$ cat config.mk
export PLATFORM = asap7
export DESIGN_NAME = pov_update_arbiter
export DESIGN_NICKNAME = d
export VERILOG_FILES = /design/src/rtl/pov_update_arbiter.sv
export SDC_FILE = /design/constraint.sdc
export NUM_CORES = 1
export LEC_CHECK = 0
export BUFFER_PORTS_ARGS = -buffer_cell BUFx2_ASAP7_75t_R
export CAP_MARGIN = 40
export CORE_MARGIN = 1
export CORE_UTILIZATION = 57
export CORNER = BC
export DETAILED_ROUTE_END_ITERATION = 12
export PLACE_DENSITY = 0.82
export SETUP_SLACK_MARGIN = 2.0
export SLEW_MARGIN = 5
export SYNTH_ARGS = -nofsm -noshare
export SYNTH_HDL_FRONTEND = slang
export SYNTH_SLANG_ARGS = --single-unit
$ cat constraint.sdc
# times in ps, capacitances in fF
create_clock -name clk -period 260 [get_ports clk]
set_input_delay 26 -clock clk [delete_from_list [all_inputs] [get_ports clk]]
set_output_delay 26 -clock clk [all_outputs]
set_load 1 [all_outputs]
$ cat src/rtl/pov_update_arbiter.sv
// pov_update_arbiter
//   Schedules updates to the live POV vector registers. Updates happen only
//   inside a vertical-blanking window, so the tracer never sees the vectors
//   change mid-frame. Two requesters compete for each window:
//     - SPI host frames  : served by a one-cycle pulse to pov load_if_ready
//     - local motion unit: served by a grant held until done or abort
//   Only one update is allowed per window. SPI wins by default, but a pending,
//   eligible motion request takes the window after MAX_SPI_STREAK consecutive
//   SPI loads.
//
// Ports
//   clk            in   system clock
//   reset          in   asynchronous active-high reset
//   i_vblank_start in   1-cycle pulse at the start of vertical blanking
//   i_vblank       in   level, high for the whole blanking interval
//   i_spi_new      in   1-cycle pulse, new SPI frame buffered in pov
//   i_mot_req      in   level, motion unit has a step pending
//   i_mot_done     in   1-cycle pulse, motion unit finished writing
//   i_freeze       in   level, windows are ignored while high
//   o_load_spi     out  1-cycle load pulse to pov
//   o_mot_grant    out  motion write grant
//   o_busy         out  high whenever the FSM is not idle
//   o_last_src     out  00 none, 01 SPI, 10 motion, 11 motion aborted
//   o_aborts       out  saturating count of aborted motion grants
//   o_missed       out  saturating count of windows closed with work pending
//
// state    | meaning
// ---------+-------------------------------------------------------------
// IDLE     | waiting for an unfrozen vblank start
// ARB      | one-cycle arbitration between SPI and motion
// LOAD_SPI | one-cycle load pulse to pov
// MOTION   | grant held, waiting for done, vblank end or timeout
// WAIT_END | window already used, waiting for vblank to fall

module pov_update_arbiter #(
    parameter int MAX_SPI_STREAK = 4,
    parameter int MOTION_DIV     = 1,
    parameter int TIMEOUT        = 1023,
    parameter int CNT_W          = 8
) (
    input  logic             clk,
    input  logic             reset,
    input  logic             i_vblank_start,
    input  logic             i_vblank,
    input  logic             i_spi_new,
    input  logic             i_mot_req,
    input  logic             i_mot_done,
    input  logic             i_freeze,
    output logic             o_load_spi,
    output logic             o_mot_grant,
    output logic             o_busy,
    output logic [1:0]       o_last_src,
    output logic [CNT_W-1:0] o_aborts,
    output logic [CNT_W-1:0] o_missed
);

    localparam int TMR_W = $clog2(TIMEOUT + 1);
    localparam int STK_W = $clog2(MAX_SPI_STREAK + 1);
    localparam int DIV_W = (MOTION_DIV > 1) ? $clog2(MOTION_DIV) : 1;

    localparam logic [1:0] SRC_SPI   = 2'b01;
    localparam logic [1:0] SRC_MOT   = 2'b10;
    localparam logic [1:0] SRC_ABORT = 2'b11;

    typedef enum logic [2:0] {
        IDLE     = 3'd0,
        ARB      = 3'd1,
        LOAD_SPI = 3'd2,
        MOTION   = 3'd3,
        WAIT_END = 3'd4
    } state_t;

    state_t           state_q, state_d;
    logic [TMR_W-1:0] timer_q, timer_d;
    logic [STK_W-1:0] streak_q, streak_d;
    logic [DIV_W-1:0] div_cnt_q, div_cnt_d;
    logic             mot_due_q, mot_due_d;
    logic             spi_pend_q, spi_pend_d;
    logic             load_spi_q, load_spi_d;
    logic             mot_grant_q, mot_grant_d;
    logic [1:0]       last_src_q, last_src_d;
    logic [CNT_W-1:0] aborts_q, aborts_d;
    logic [CNT_W-1:0] missed_q, missed_d;

    logic mot_ok;
    logic mot_abort;
    logic div_wrap;

    assign mot_ok    = i_mot_req & mot_due_q;
    // Done wins over a coincident abort condition.
    assign mot_abort = !i_mot_done && (!i_vblank || (timer_q == TMR_W'(TIMEOUT)));
    assign div_wrap  = (div_cnt_q == DIV_W'(MOTION_DIV - 1));

    // State register
    always_ff @(posedge clk or posedge reset) begin
        if (reset) begin
            state_q     <= IDLE;
            timer_q     <= '0;
            streak_q    <= '0;
            div_cnt_q   <= '0;
            mot_due_q   <= (MOTION_DIV == 1);
            spi_pend_q  <= 1'b0;
            load_spi_q  <= 1'b0;
            mot_grant_q <= 1'b0;
            last_src_q  <= 2'b00;
            aborts_q    <= '0;
            missed_q    <= '0;
        end else begin
            state_q     <= state_d;
            timer_q     <= timer_d;
            streak_q    <= streak_d;
            div_cnt_q   <= div_cnt_d;
            mot_due_q   <= mot_due_d;
            spi_pend_q  <= spi_pend_d;
            load_spi_q  <= load_spi_d;
            mot_grant_q <= mot_grant_d;
            last_src_q  <= last_src_d;
            aborts_q    <= aborts_d;
            missed_q    <= missed_d;
        end
    end

    // Next-state logic
    always_comb begin
        state_d = state_q;
        unique case (state_q)
            IDLE: begin
                if (i_vblank_start && !i_freeze) state_d = ARB;
            end
            ARB: begin
                if (spi_pend_q && !(mot_ok && (streak_q >= STK_W'(MAX_SPI_STREAK))))
                    state_d = LOAD_SPI;
                else if (mot_ok)
                    state_d = MOTION;
                else
                    state_d = WAIT_END;
            end
            LOAD_SPI: state_d = WAIT_END;
            MOTION: begin
                if (i_mot_done || mot_abort) state_d = WAIT_END;
            end
            WAIT_END: begin
                if (!i_vblank) state_d = IDLE;
            end
            default: state_d = IDLE;
        endcase
    end

    // Output and bookkeeping logic; everything except o_busy is registered.
    always_comb begin
        timer_d     = '0;
        streak_d    = streak_q;
        div_cnt_d   = div_cnt_q;
        mot_due_d   = mot_due_q;
        last_src_d  = last_src_q;
        aborts_d    = aborts_q;
        missed_d    = missed_q;
        load_spi_d  = (state_d == LOAD_SPI);
        mot_grant_d = (state_d == MOTION);

        // Held pending if a new frame lands on the same cycle as the load.
        spi_pend_d  = i_spi_new | (spi_pend_q & (state_q != LOAD_SPI));

        // The divider sees every vblank start, even ignored ones.
        if (i_mot_done) mot_due_d = 1'b0;
        if (i_vblank_start) begin
            if (div_wrap) begin
                div_cnt_d = '0;
                mot_due_d = 1'b1;
            end else begin
                div_cnt_d = div_cnt_q + DIV_W'(1);
            end
        end

        if (state_d == LOAD_SPI) last_src_d = SRC_SPI;

        if (state_q == LOAD_SPI && streak_q < STK_W'(MAX_SPI_STREAK))
            streak_d = streak_q + STK_W'(1);

        if (state_q == MOTION) begin
            timer_d = timer_q + TMR_W'(1);
            if (i_mot_done) begin
                streak_d   = '0;
                last_src_d = SRC_MOT;
            end else if (mot_abort) begin
                last_src_d = SRC_ABORT;
                if (aborts_q != '1) aborts_d = aborts_q + CNT_W'(1);
            end
        end

        if (state_q == WAIT_END && !i_vblank && (spi_pend_q || mot_ok)) begin
            if (missed_q != '1) missed_d = missed_q + CNT_W'(1);
        end
    end

    assign o_busy      = (state_q != IDLE);
    assign o_load_spi  = load_spi_q;
    assign o_mot_grant = mot_grant_q;
    assign o_last_src  = last_src_q;
    assign o_aborts    = aborts_q;
    assign o_missed    = missed_q;

endmodule

==> qor.csv, run 1 <==
stage,metric,value,unit
run_status,outcome,completed,
cts,worst skew pair latency,38,ps
layout,Total Nets Final,265,
logic_synthesis,Mapped Area,27.8,µm²
cts,CTS buffer count,5,
worst_setup_path,r2r endpoint,o_aborts[2],
sta,Worst Skew,3.52,ps
sta,worst relative slew slack,64.2,%
layout,area delta synth->final,21.2,%
worst_setup_path,Critical Path Fanout Max,8,
floorplan,starting density of the core,59.5,%
sta,final setup fails,0,
power_and_ir_drop,static leakage,15.8,nW
sta,Fin. Hold Viols,0,
grt,All-Layer GR Usage,6.95,%
cts,CTS tree,built,
place,I/O Buffers,28,
grt,pin count of the biggest net entering global routing,21,
logic_synthesis,simple-gate portion of the synthesized area,24.8,%
logic_synthesis,sequential area share after synthesis,51.9,%
worst_setup_path,CP cell instances,OR4x1 > OA31x2 > OR4x1 > OR3x2 > XNOR2x1,
detailed_routing,vias per inst,5.96,
worst_setup_path,CP startpoint kind,flop,
sta,RSZ-0062 raised after global routing,false,
cts,postcts setup bufs,0,
logic_synthesis,Synth Area per Inst,0.150,µm²
logic_synthesis,ys flop type,DFFASRHQNx1,
sta,Final TNS setup,0,ps
worst_setup_path,critical path's slowest cell,DFFASRHQNx1,
power_and_ir_drop,pwr dens,21600,mW/mm²
logic_synthesis,commonest cells in the netlist,"DFFASRHQNx1 (38), INVx1 (32), AND3x1 (15), NAND2x1 (11), OR3x1 (11)",
place,hpwl dp,330,µm
grt,first-pass GRT wire length,705,µm
sta,final worst setup slack,35.6,ps
worst_setup_path,CP required,286,ps
logic_synthesis,largest family of logic cells by synthesized area,simple AND/OR/NAND/NOR gates,
logic_synthesis,Yosys warnings,1,
floorplan,core area,46.7,µm²
logic_synthesis,fraction of the mapped netlist area in adder cells,0,%
worst_setup_path,critical path endpoint category,flop,
logic_synthesis,synthesized netlist cell count,185,
logic_synthesis,Synth top area share,51.9,%
worst_setup_path,"Worst Path Class, Setup",reg -> reg,
place,Post-DP Area,32.6,µm²
logic_synthesis,post-synthesis compound-gate area fraction,11.0,%
floorplan,Die ar.,80.6,µm²
logic_synthesis,"count leader, synth",DFFASRHQNx1,
worst_setup_path,r2r setup slk,36,ps
sta,worst hold slack,7.49,ps
power_and_ir_drop,Peak supply drop,4.25,mV
logic_synthesis,Synth area leaders,"DFFASRHQNx1 (52%), INVx1 (5.0%), AND3x1 (4.7%)",
place,Cells after DPL,298,
detailed_routing,Residual DRC,0,
detailed_routing,wl on M2,144,µm
logic_synthesis,Cell variety after synth,28,
logic_synthesis,#FFs+latches synth,38,
grt,vias in the first global route,1725,
cts,root buffer cell,BUFx2,
floorplan,I/O Pins,29,
sta,Worst-Margin Slew,114,ps
min_path,Worst Hold Class,in -> reg,
detailed_routing,routed wire length per instance,1.38,µm
worst_setup_path,R2R Path Start,timer_q[0],
sta,final worst-path cycle share,86.3,%
detailed_routing,"antenna viol nets, final",0,
worst_setup_path,Setup crit end,o_aborts[2],
floorplan,site row count,25,
detailed_routing,DR iter-0 viols,21,
worst_setup_path,origin of the worst setup path,timer_q[0],
cts,H-tree depth,2,
logic_synthesis,largest area contributor in the synthesized netlist,DFFASRHQNx1,
sta,max-slew violations,0,
logic_synthesis,XOR/XNOR share of the synthesized area,5.83,%
cts,clock tree buffer depth,2,
layout,Antenna Cells,0,
worst_setup_path,worst path arrival time,251,ps
layout,final non-filler cell total,308,
place,routability cong.,0.536,
layout,fraction of layout cells with a size suffix above 1,30.6,%
layout,fin area,33.7,µm²
sta,minimum clock period,224,ps
logic_synthesis,async set or reset register ratio after synthesis,100,%
worst_setup_path,R2R cell count,5,
floorplan,Die H,8.98,µm
detailed_routing,M3 WL,217,µm
flow_run,max-cap violations,0,
place,setup slack at placement,39.7,ps
detailed_routing,Detailed Route WL,424,µm
detailed_routing,vias,1835,
layout,final design utilization,72.2,%
worst_setup_path,most frequent CP cell,OR4x1,
sta,Highest Clock Rate,4.46,GHz
min_path,worst hold start,i_spi_new,
worst_setup_path,CP peak stage delay,58,ps
cts,Sink Count,38,
cts,clock slew at reported path FFs,26,ps
power_and_ir_drop,Final Power,0.727,mW
grt,GR Overflow Total,0,
floorplan,die width,8.98,µm
detailed_routing,DRT Pass-1 Iters,2,
detailed_routing,routed wl M4,40,µm
flip-flops by register name (all words and copies together), names as in the netlist:
name	flops
timer_q	10
o_last_src	2
state_q	3
o_mot_grant	1
o_missed	8
o_aborts	8
spi_pend_q	1
mot_due_q	1
streak_q	3
o_load_spi	1
layout make-up:
class                      count  area [µm²]
sequential                    38        14.4
fill                         255        13.0
timing repair buffer          31        2.27
clock buffer                   7       0.831
clock inverter                 1      0.0729
tie                           38        1.66
inverter                      32        1.40
multi-input combinational    111        11.6
tap                           50        1.46
worst min-delay path by stage:
stage                  endpoint  slack (ps)  cells past startpoint
floorplan             mot_due_q          27                      1
CTS                  spi_pend_q           7                      3
global route         spi_pend_q           5                      3
detailed placement  o_aborts[7]          39                      1
global placement    o_aborts[7]          39                      1
finish               spi_pend_q           7                      3
cells in the final DEF (no fill, tap or decap), drive strengths merged, types with 7 or more instances in the layout:
master,instances
DFFASRHQN,38
TIEHI,38
BUF,38
INV,33
AND3,15
OR3,15
NAND2,11
OR2,10
OR4,9
OAI21,9
OA21,9
XNOR2,7
worst max-delay path: cells and delay by family, from the launching register on:
family           cells  cell delay [ps]
XOR/XNOR             1                9
AO/OA/AOI/OAI        1               22
AND/OR/NAND/NOR      3              122
flip-flops           1               58
logic make-up after synthesis:
kind of cell	Yosys count
other	1
AO/OA/AOI/OAI	27
buffers and inverters	35
AND/OR/NAND/NOR	74
flip-flops	38
XOR/XNOR	10
where the power goes:
group	switching (mW)	total [mW]	internal, mW
Sequential	0.0625	0.317	0.254
Combinational	0.107	0.257	0.150
Clock	0.0732	0.153	0.0800
routing by layer:
metal / track usage, % / up-vias / share of wire [%]
M7: 0 / - / 0
M1: - / 712 / -
M6: 0 / 0 / 0
M2: 14.2 / 991 / 34
M5: 3.13 / 0 / 5.2
M4: 2.57 / 31 / 9.4
M3: 14.1 / 101 / 51
what timing repair did:
| item | in CTS | in global routing |
|---|---|---|
| endpoints found under the hold margin | 2 | 0 |
| resized for setup | 0 | 0 |
| hold buffers | 2 | 0 |
Power figures use the tool's default switching activity.
==> run 2: changes to the inputs <==
--- a/config.mk
+++ b/config.mk
@@ -8,10 +8,10 @@
 export BUFFER_PORTS_ARGS = -buffer_cell BUFx2_ASAP7_75t_R
 export CAP_MARGIN = 40
 export CORE_MARGIN = 1
-export CORE_UTILIZATION = 57
+export CORE_UTILIZATION = 62
 export CORNER = BC
 export DETAILED_ROUTE_END_ITERATION = 12
-export PLACE_DENSITY = 0.82
+export PLACE_DENSITY = 0.88
 export SETUP_SLACK_MARGIN = 2.0
 export SLEW_MARGIN = 5
 export SYNTH_ARGS = -nofsm -noshare
==> constraint.sdc (replaced) <==
# times in ps, capacitances in fF
create_clock -name clk -period 275 [get_ports clk]
set_input_delay 27.5 -clock clk [delete_from_list [all_inputs] [get_ports clk]]
set_output_delay 27.5 -clock clk [all_outputs]
set_load 1 [all_outputs]
==> qor.csv, run 2 (synthesis gave the netlist of run 1 again) <==
stage,metric,value,unit
run_status,outcome,completed,
detailed_routing,routed wire length per instance,1.40,µm
place,I/O Buffers,28,
floorplan,die width,8.69,µm
detailed_routing,Detailed Route WL,427,µm
cts,worst skew pair latency,39,ps
floorplan,I/O Pins,29,
floorplan,Die ar.,75.6,µm²
sta,Fin. Hold Viols,0,
worst_setup_path,worst path arrival time,247,ps
layout,fin area,33.3,µm²
sta,Worst-Margin Slew,69.4,ps
worst_setup_path,CP cell instances,OR4x1 > OA31x2 > OR4x1 > OR3x2 > XNOR2x1,
worst_setup_path,critical path endpoint category,flop,
sta,max-slew violations,0,
worst_setup_path,most frequent CP cell,OR4x1,
power_and_ir_drop,Peak supply drop,3.90,mV
floorplan,starting density of the core,64.5,%
grt,GR Overflow Total,0,
layout,Largest register FFs,10,
detailed_routing,DR iter-0 viols,27,
worst_setup_path,Critical Path Fanout Max,8,
worst_setup_path,"Worst Path Class, Setup",reg -> reg,
worst_setup_path,CP startpoint kind,flop,
sta,final worst-path cycle share,80.8,%
grt,All-Layer GR Usage,7.27,%
detailed_routing,vias,1801,
layout,fraction of layout cells with a size suffix above 1,30.4,%
place,hpwl dp,326,µm
power_and_ir_drop,static leakage,15.4,nW
worst_setup_path,R2R cell count,5,
layout,Top reg by flops,timer_q,
flow_run,max-cap violations,0,
min_path,Worst Hold Class,in -> async,
sta,worst relative slew slack,78.3,%
place,Post-DP Area,32.6,µm²
worst_setup_path,critical path's slowest cell,DFFASRHQNx1,
grt,pin count of the biggest net entering global routing,39,
sta,Worst Skew,4.04,ps
sta,RSZ-0062 raised after global routing,false,
cts,H-tree depth,2,
cts,root buffer cell,BUFx2,
floorplan,site row count,24,
sta,Final TNS setup,0,ps
sta,minimum clock period,222,ps
power_and_ir_drop,pwr dens,19300,mW/mm²
sta,final setup fails,0,
detailed_routing,Residual DRC,0,
sta,Highest Clock Rate,4.50,GHz
layout,Antenna Cells,0,
place,routability cong.,0.506,
detailed_routing,vias per inst,5.90,
grt,vias in the first global route,1715,
worst_setup_path,CP required,300,ps
layout,area delta synth->final,19.8,%
cts,clock tree buffer depth,2,
cts,clock slew at reported path FFs,24,ps
cts,Sink Count,38,
worst_setup_path,CP peak stage delay,56,ps
floorplan,core area,43.0,µm²
cts,CTS tree,built,
detailed_routing,"antenna viol nets, final",0,
layout,Total Nets Final,265,
grt,first-pass GRT wire length,711,µm
layout,most frequent cells in the layout,"DFFASRHQNx1 (38), TIEHIx1 (38), BUFx2 (37), INVx1 (32), AND3x1 (15)",
detailed_routing,DRT Pass-1 Iters,3,
layout,FILL cells,219,
cts,CTS buffer count,5,
floorplan,Die H,8.69,µm
-- run 2: path summary, 6_finish.rpt --
kind | startpoint | slack [ps] | to
min reg2reg | o_missed[7] | 39 | o_missed[7]
max reg2reg | timer_q[0] | 53 | o_aborts[2]
min | reset | 7 | o_aborts[0]
min in group clk | i_spi_new | 9 | spi_pend_q
max | timer_q[0] | 53 | o_aborts[2]
max in group asynchronous | reset | 238 | mot_due_q
-- run 2: worst max-delay path: cells and delay by family, from the launching register on --
family	cells	cell delay, ps
xor gates and xnor gates	1	9
and+or+nand+nor	3	121
AOI/OAI and AO/OA	1	22
DFF	1	56
-- run 2: through the flow --
step	worst slack [ps]	hold WS, ps	power (mW)	util (%)	instances
2_1_floorplan	66.3	28.8	0.486	-	222
3_3_place_gp	58.6	39.4	0.545	75.8	296
3_5_place_dp	55.3	39.7	0.550	75.8	296
4_1_cts	52.5	7.76	0.643	77.3	305
5_1_grt	49.2	5.69	0.663	77.3	305
6_report	52.7	6.77	0.641	77.3	305
-- run 2: power breakdown --
group | internal [mW] | switching [mW] | leakage (nW)
registers | 0.240 | 0.0584 | 4.28
clock network | 0.0338 | 0.0633 | 0.304
logic | 0.142 | 0.103 | 10.8
-- run 2: layout make-up --
type | count | area, µm² | area share, %
flip-flops and latches | 38 | 14.4 | 43.3
multi-input cells | 111 | 11.6 | 34.8
repair buffers | 31 | 2.33 | 7.01
tie cells | 38 | 1.66 | 5.00
inverters | 32 | 1.40 | 4.21
well taps | 48 | 1.40 | 4.21
clock buffers | 7 | 0.510 | 1.53
-- run 2: metal layers --
| layer | track usage, % | part of all wire [%] | wire (µm) | vias up |
|---|---|---|---|---|
| M3 | 14.7 | 50 | 215 | 103 |
| M1 | - | - | - | 710 |
| M4 | 2.54 | 8.9 | 38 | 22 |
| M6 | 0 | 0 | 0 | 0 |
| M2 | 15.3 | 36 | 153 | 966 |
| M7 | 0 | 0 | 0 | - |
| M5 | 3.17 | 4.7 | 20 | 0 |
-- run 2: timing repair --
item,CTS,global route
setup endpoints to repair,0,0
resized for setup,0,0
setup buffers,0,0
endpoints found under the hold margin,2,0
hold buffers,2,0
==> run 3: changes to the inputs <==
--- a/config.mk
+++ b/config.mk
@@ -8,10 +8,10 @@
 export BUFFER_PORTS_ARGS = -buffer_cell BUFx2_ASAP7_75t_R
 export CAP_MARGIN = 40
 export CORE_MARGIN = 1
-export CORE_UTILIZATION = 62
+export CORE_UTILIZATION = 52
 export CORNER = BC
 export DETAILED_ROUTE_END_ITERATION = 12
-export PLACE_DENSITY = 0.88
+export PLACE_DENSITY = 0.79
 export SETUP_SLACK_MARGIN = 2.0
 export SLEW_MARGIN = 5
 export SYNTH_ARGS = -nofsm -noshare
==> constraint.sdc (replaced) <==
# times in ps, capacitances in fF
create_clock -name clk -period 200 [get_ports clk]
set_input_delay 20 -clock clk [delete_from_list [all_inputs] [get_ports clk]]
set_output_delay 20 -clock clk [all_outputs]
set_load 1 [all_outputs]
==> qor.csv, run 3 (synthesis gave the netlist of run 1 again) <==
stage,metric,value,unit
layout,Antenna Cells,0,
floorplan,site row count,26,
cts,clock slew at reported path FFs,26,ps
cts,CTS tree,built,
power_and_ir_drop,internal cell power,0.661,mW
power_and_ir_drop,Comb power frac,41.8,%
worst_setup_path,worst path arrival time,220,ps
cts,root buffer cell,BUFx2,
sta,Fin. Hold Viols,0,
grt,pin count of the biggest net entering global routing,16,
power_and_ir_drop,Seq pwr share,39.1,%
sta,Highest Clock Rate,5.18,GHz
layout,Top reg by flops,timer_q,
layout,final non-filler cell total,333,
sta,Worst-Margin Slew,72.1,ps
sta,worst hold slack,3.01,ps
sta,final setup fails,0,
layout,Total Nets Final,288,
grt,first-pass GRT wire length,805,µm
detailed_routing,M3 WL,245,µm
worst_setup_path,Top delay family on crit path,simple AND/OR/NAND/NOR gates,
worst_setup_path,critical path's slowest cell,DFFASRHQNx1,
detailed_routing,"antenna viol nets, final",0,
worst_setup_path,critical path endpoint category,flop,
cts,H-tree depth,2,
floorplan,core area,50.8,µm²
min_path,Worst Hold Class,in -> reg,
detailed_routing,wl on M2,170,µm
place,I/O Buffers,28,
worst_setup_path,most frequent CP cell,OR4x1,
detailed_routing,Residual DRC,0,
cts,CTS buffer count,5,
sta,minimum clock period,193,ps
place,hpwl dp,377,µm
sta,max-slew violations,0,
detailed_routing,DR iter-0 viols,20,
power_and_ir_drop,Final Power,0.990,mW
floorplan,Die ar.,86.6,µm²
worst_setup_path,CP required,227,ps
detailed_routing,routed wire length per instance,1.44,µm
worst_setup_path,"Worst Path Class, Setup",reg -> reg,
sta,final worst-path cycle share,96.5,%
floorplan,die width,9.31,µm
grt,vias in the first global route,1825,
place,Cells after DPL,321,
layout,FILL cells,277,
flow_run,max-cap violations,0,
detailed_routing,routed wl M4,42,µm
layout,fraction of layout cells with a size suffix above 1,36.7,%
grt,GR Overflow Total,0,
sta,RSZ-0062 raised after global routing,false,
power_and_ir_drop,static leakage,18.1,nW
sta,Worst Skew,3.95,ps
floorplan,starting density of the core,54.7,%
cts,clock tree buffer depth,2,
worst_setup_path,CP startpoint kind,flop,
layout,Largest register FFs,10,
worst_setup_path,Critical Path Fanout Max,5,
power_and_ir_drop,clock share of power,19.0,%
cts,Sink Count,38,
detailed_routing,DRT Pass-1 Iters,3,
worst_setup_path,CP cell instances,INVx1 > OR4x1 > OR3x1 > OR4x1 > XNOR2x2,
power_and_ir_drop,Peak supply drop,5.84,mV
cts,worst skew pair latency,39,ps
detailed_routing,vias per inst,5.95,
worst_setup_path,CP peak stage delay,54,ps
detailed_routing,vias,1983,
detailed_routing,Detailed Route WL,478,µm
floorplan,Die H,9.31,µm
run_status,outcome,completed,
grt,All-Layer GR Usage,7.27,%
floorplan,I/O Pins,29,
power_and_ir_drop,switching share of power,33.2,%
worst_setup_path,Buf/Inv on CP,1,
sta,worst relative slew slack,77.5,%
layout,most frequent cells in the layout,"BUFx2 (38), DFFASRHQNx1 (38), TIEHIx1 (38), INVx1 (32), BUFx3 (22)",
place,routability cong.,0.538,
layout,area delta synth->final,28.4,%
sta,Final TNS setup,0,ps
power_and_ir_drop,P_sw,0.328,mW
power_and_ir_drop,pwr dens,27700,mW/mm²
==> run 3: cell type report <==
cell class / count / area (µm²) / share of cell area [%]
clock buffers: 8 / 0.846 / 2.37
flip-flops and latches: 38 / 14.4 / 40.4
inverters: 32 / 1.40 / 3.92
multi-input cells: 111 / 11.6 / 32.5
well taps: 52 / 1.52 / 4.25
repair buffers: 54 / 4.26 / 11.9
tie cells: 38 / 1.66 / 4.66
==> run 3: what timing repair did <==
action / 4_1_cts / 5_1_grt
setup buffers: 0 / 0
setup endpoints to repair: 0 / 1
gates resized for setup: 0 / 1
hold endpoints to repair: 10 / 1
hold buffers: 3 / 1
==> run 3: layer usage <==
layer	vias to the layer above	global-route usage, %	part of all wire [%]
M1	757	-	-
M2	1080	15.3	36
M3	119	14.9	51
M4	27	2.48	8.8
M5	0	2.79	4.2
M6	0	0	0
M7	-	0	0
==> run 3: path summary, 6_finish.rpt <==
path | start | endpoint | slack, ps | depth (start not counted)
worst max-delay path | state_q[1] | o_missed[3] | 7 | 5
worst min-delay path | i_vblank_start | mot_due_q | 3 | 3
worst max register to register | state_q[1] | o_missed[3] | 7 | 5
worst min register to register | o_aborts[7] | o_aborts[7] | 41 | 1
max in group asynchronous | reset | o_aborts[0] | 141 | 4
min in group asynchronous | reset | o_missed[4] | 4 | 3
==> run 3: worst register-to-register path: cells and delay by family, from the launching register on <==
family,cells,stage delay [ps]
xor+xnor,1,21
buf+inv,1,15
flops,1,54
simple gates,3,93
==> run 3: power by group through the flow <==
stage	combinational (mW)	sequential, mW	clock (mW)
floorplan	0.259	0.409	0
global placement	0.409	0.393	0
detailed placement	0.413	0.394	0
CTS	0.416	0.387	0.190
global route	0.433	0.392	0.198
finish	0.414	0.387	0.188
==> run 3: per-stage QoR <==
| stage | worst slack (ps) | area [µm²] | util [%] |
|---|---|---|---|
| floorplan | -4.63 | 29.4 | - |
| global placement | 10.7 | 34.5 | 67.9 |
| detailed placement | 8.36 | 34.5 | 67.9 |
| CTS | 5.52 | 35.6 | 70.0 |
| global route | 4.36 | 35.7 | 70.2 |
| finish | 7.09 | 35.7 | 70.2 |
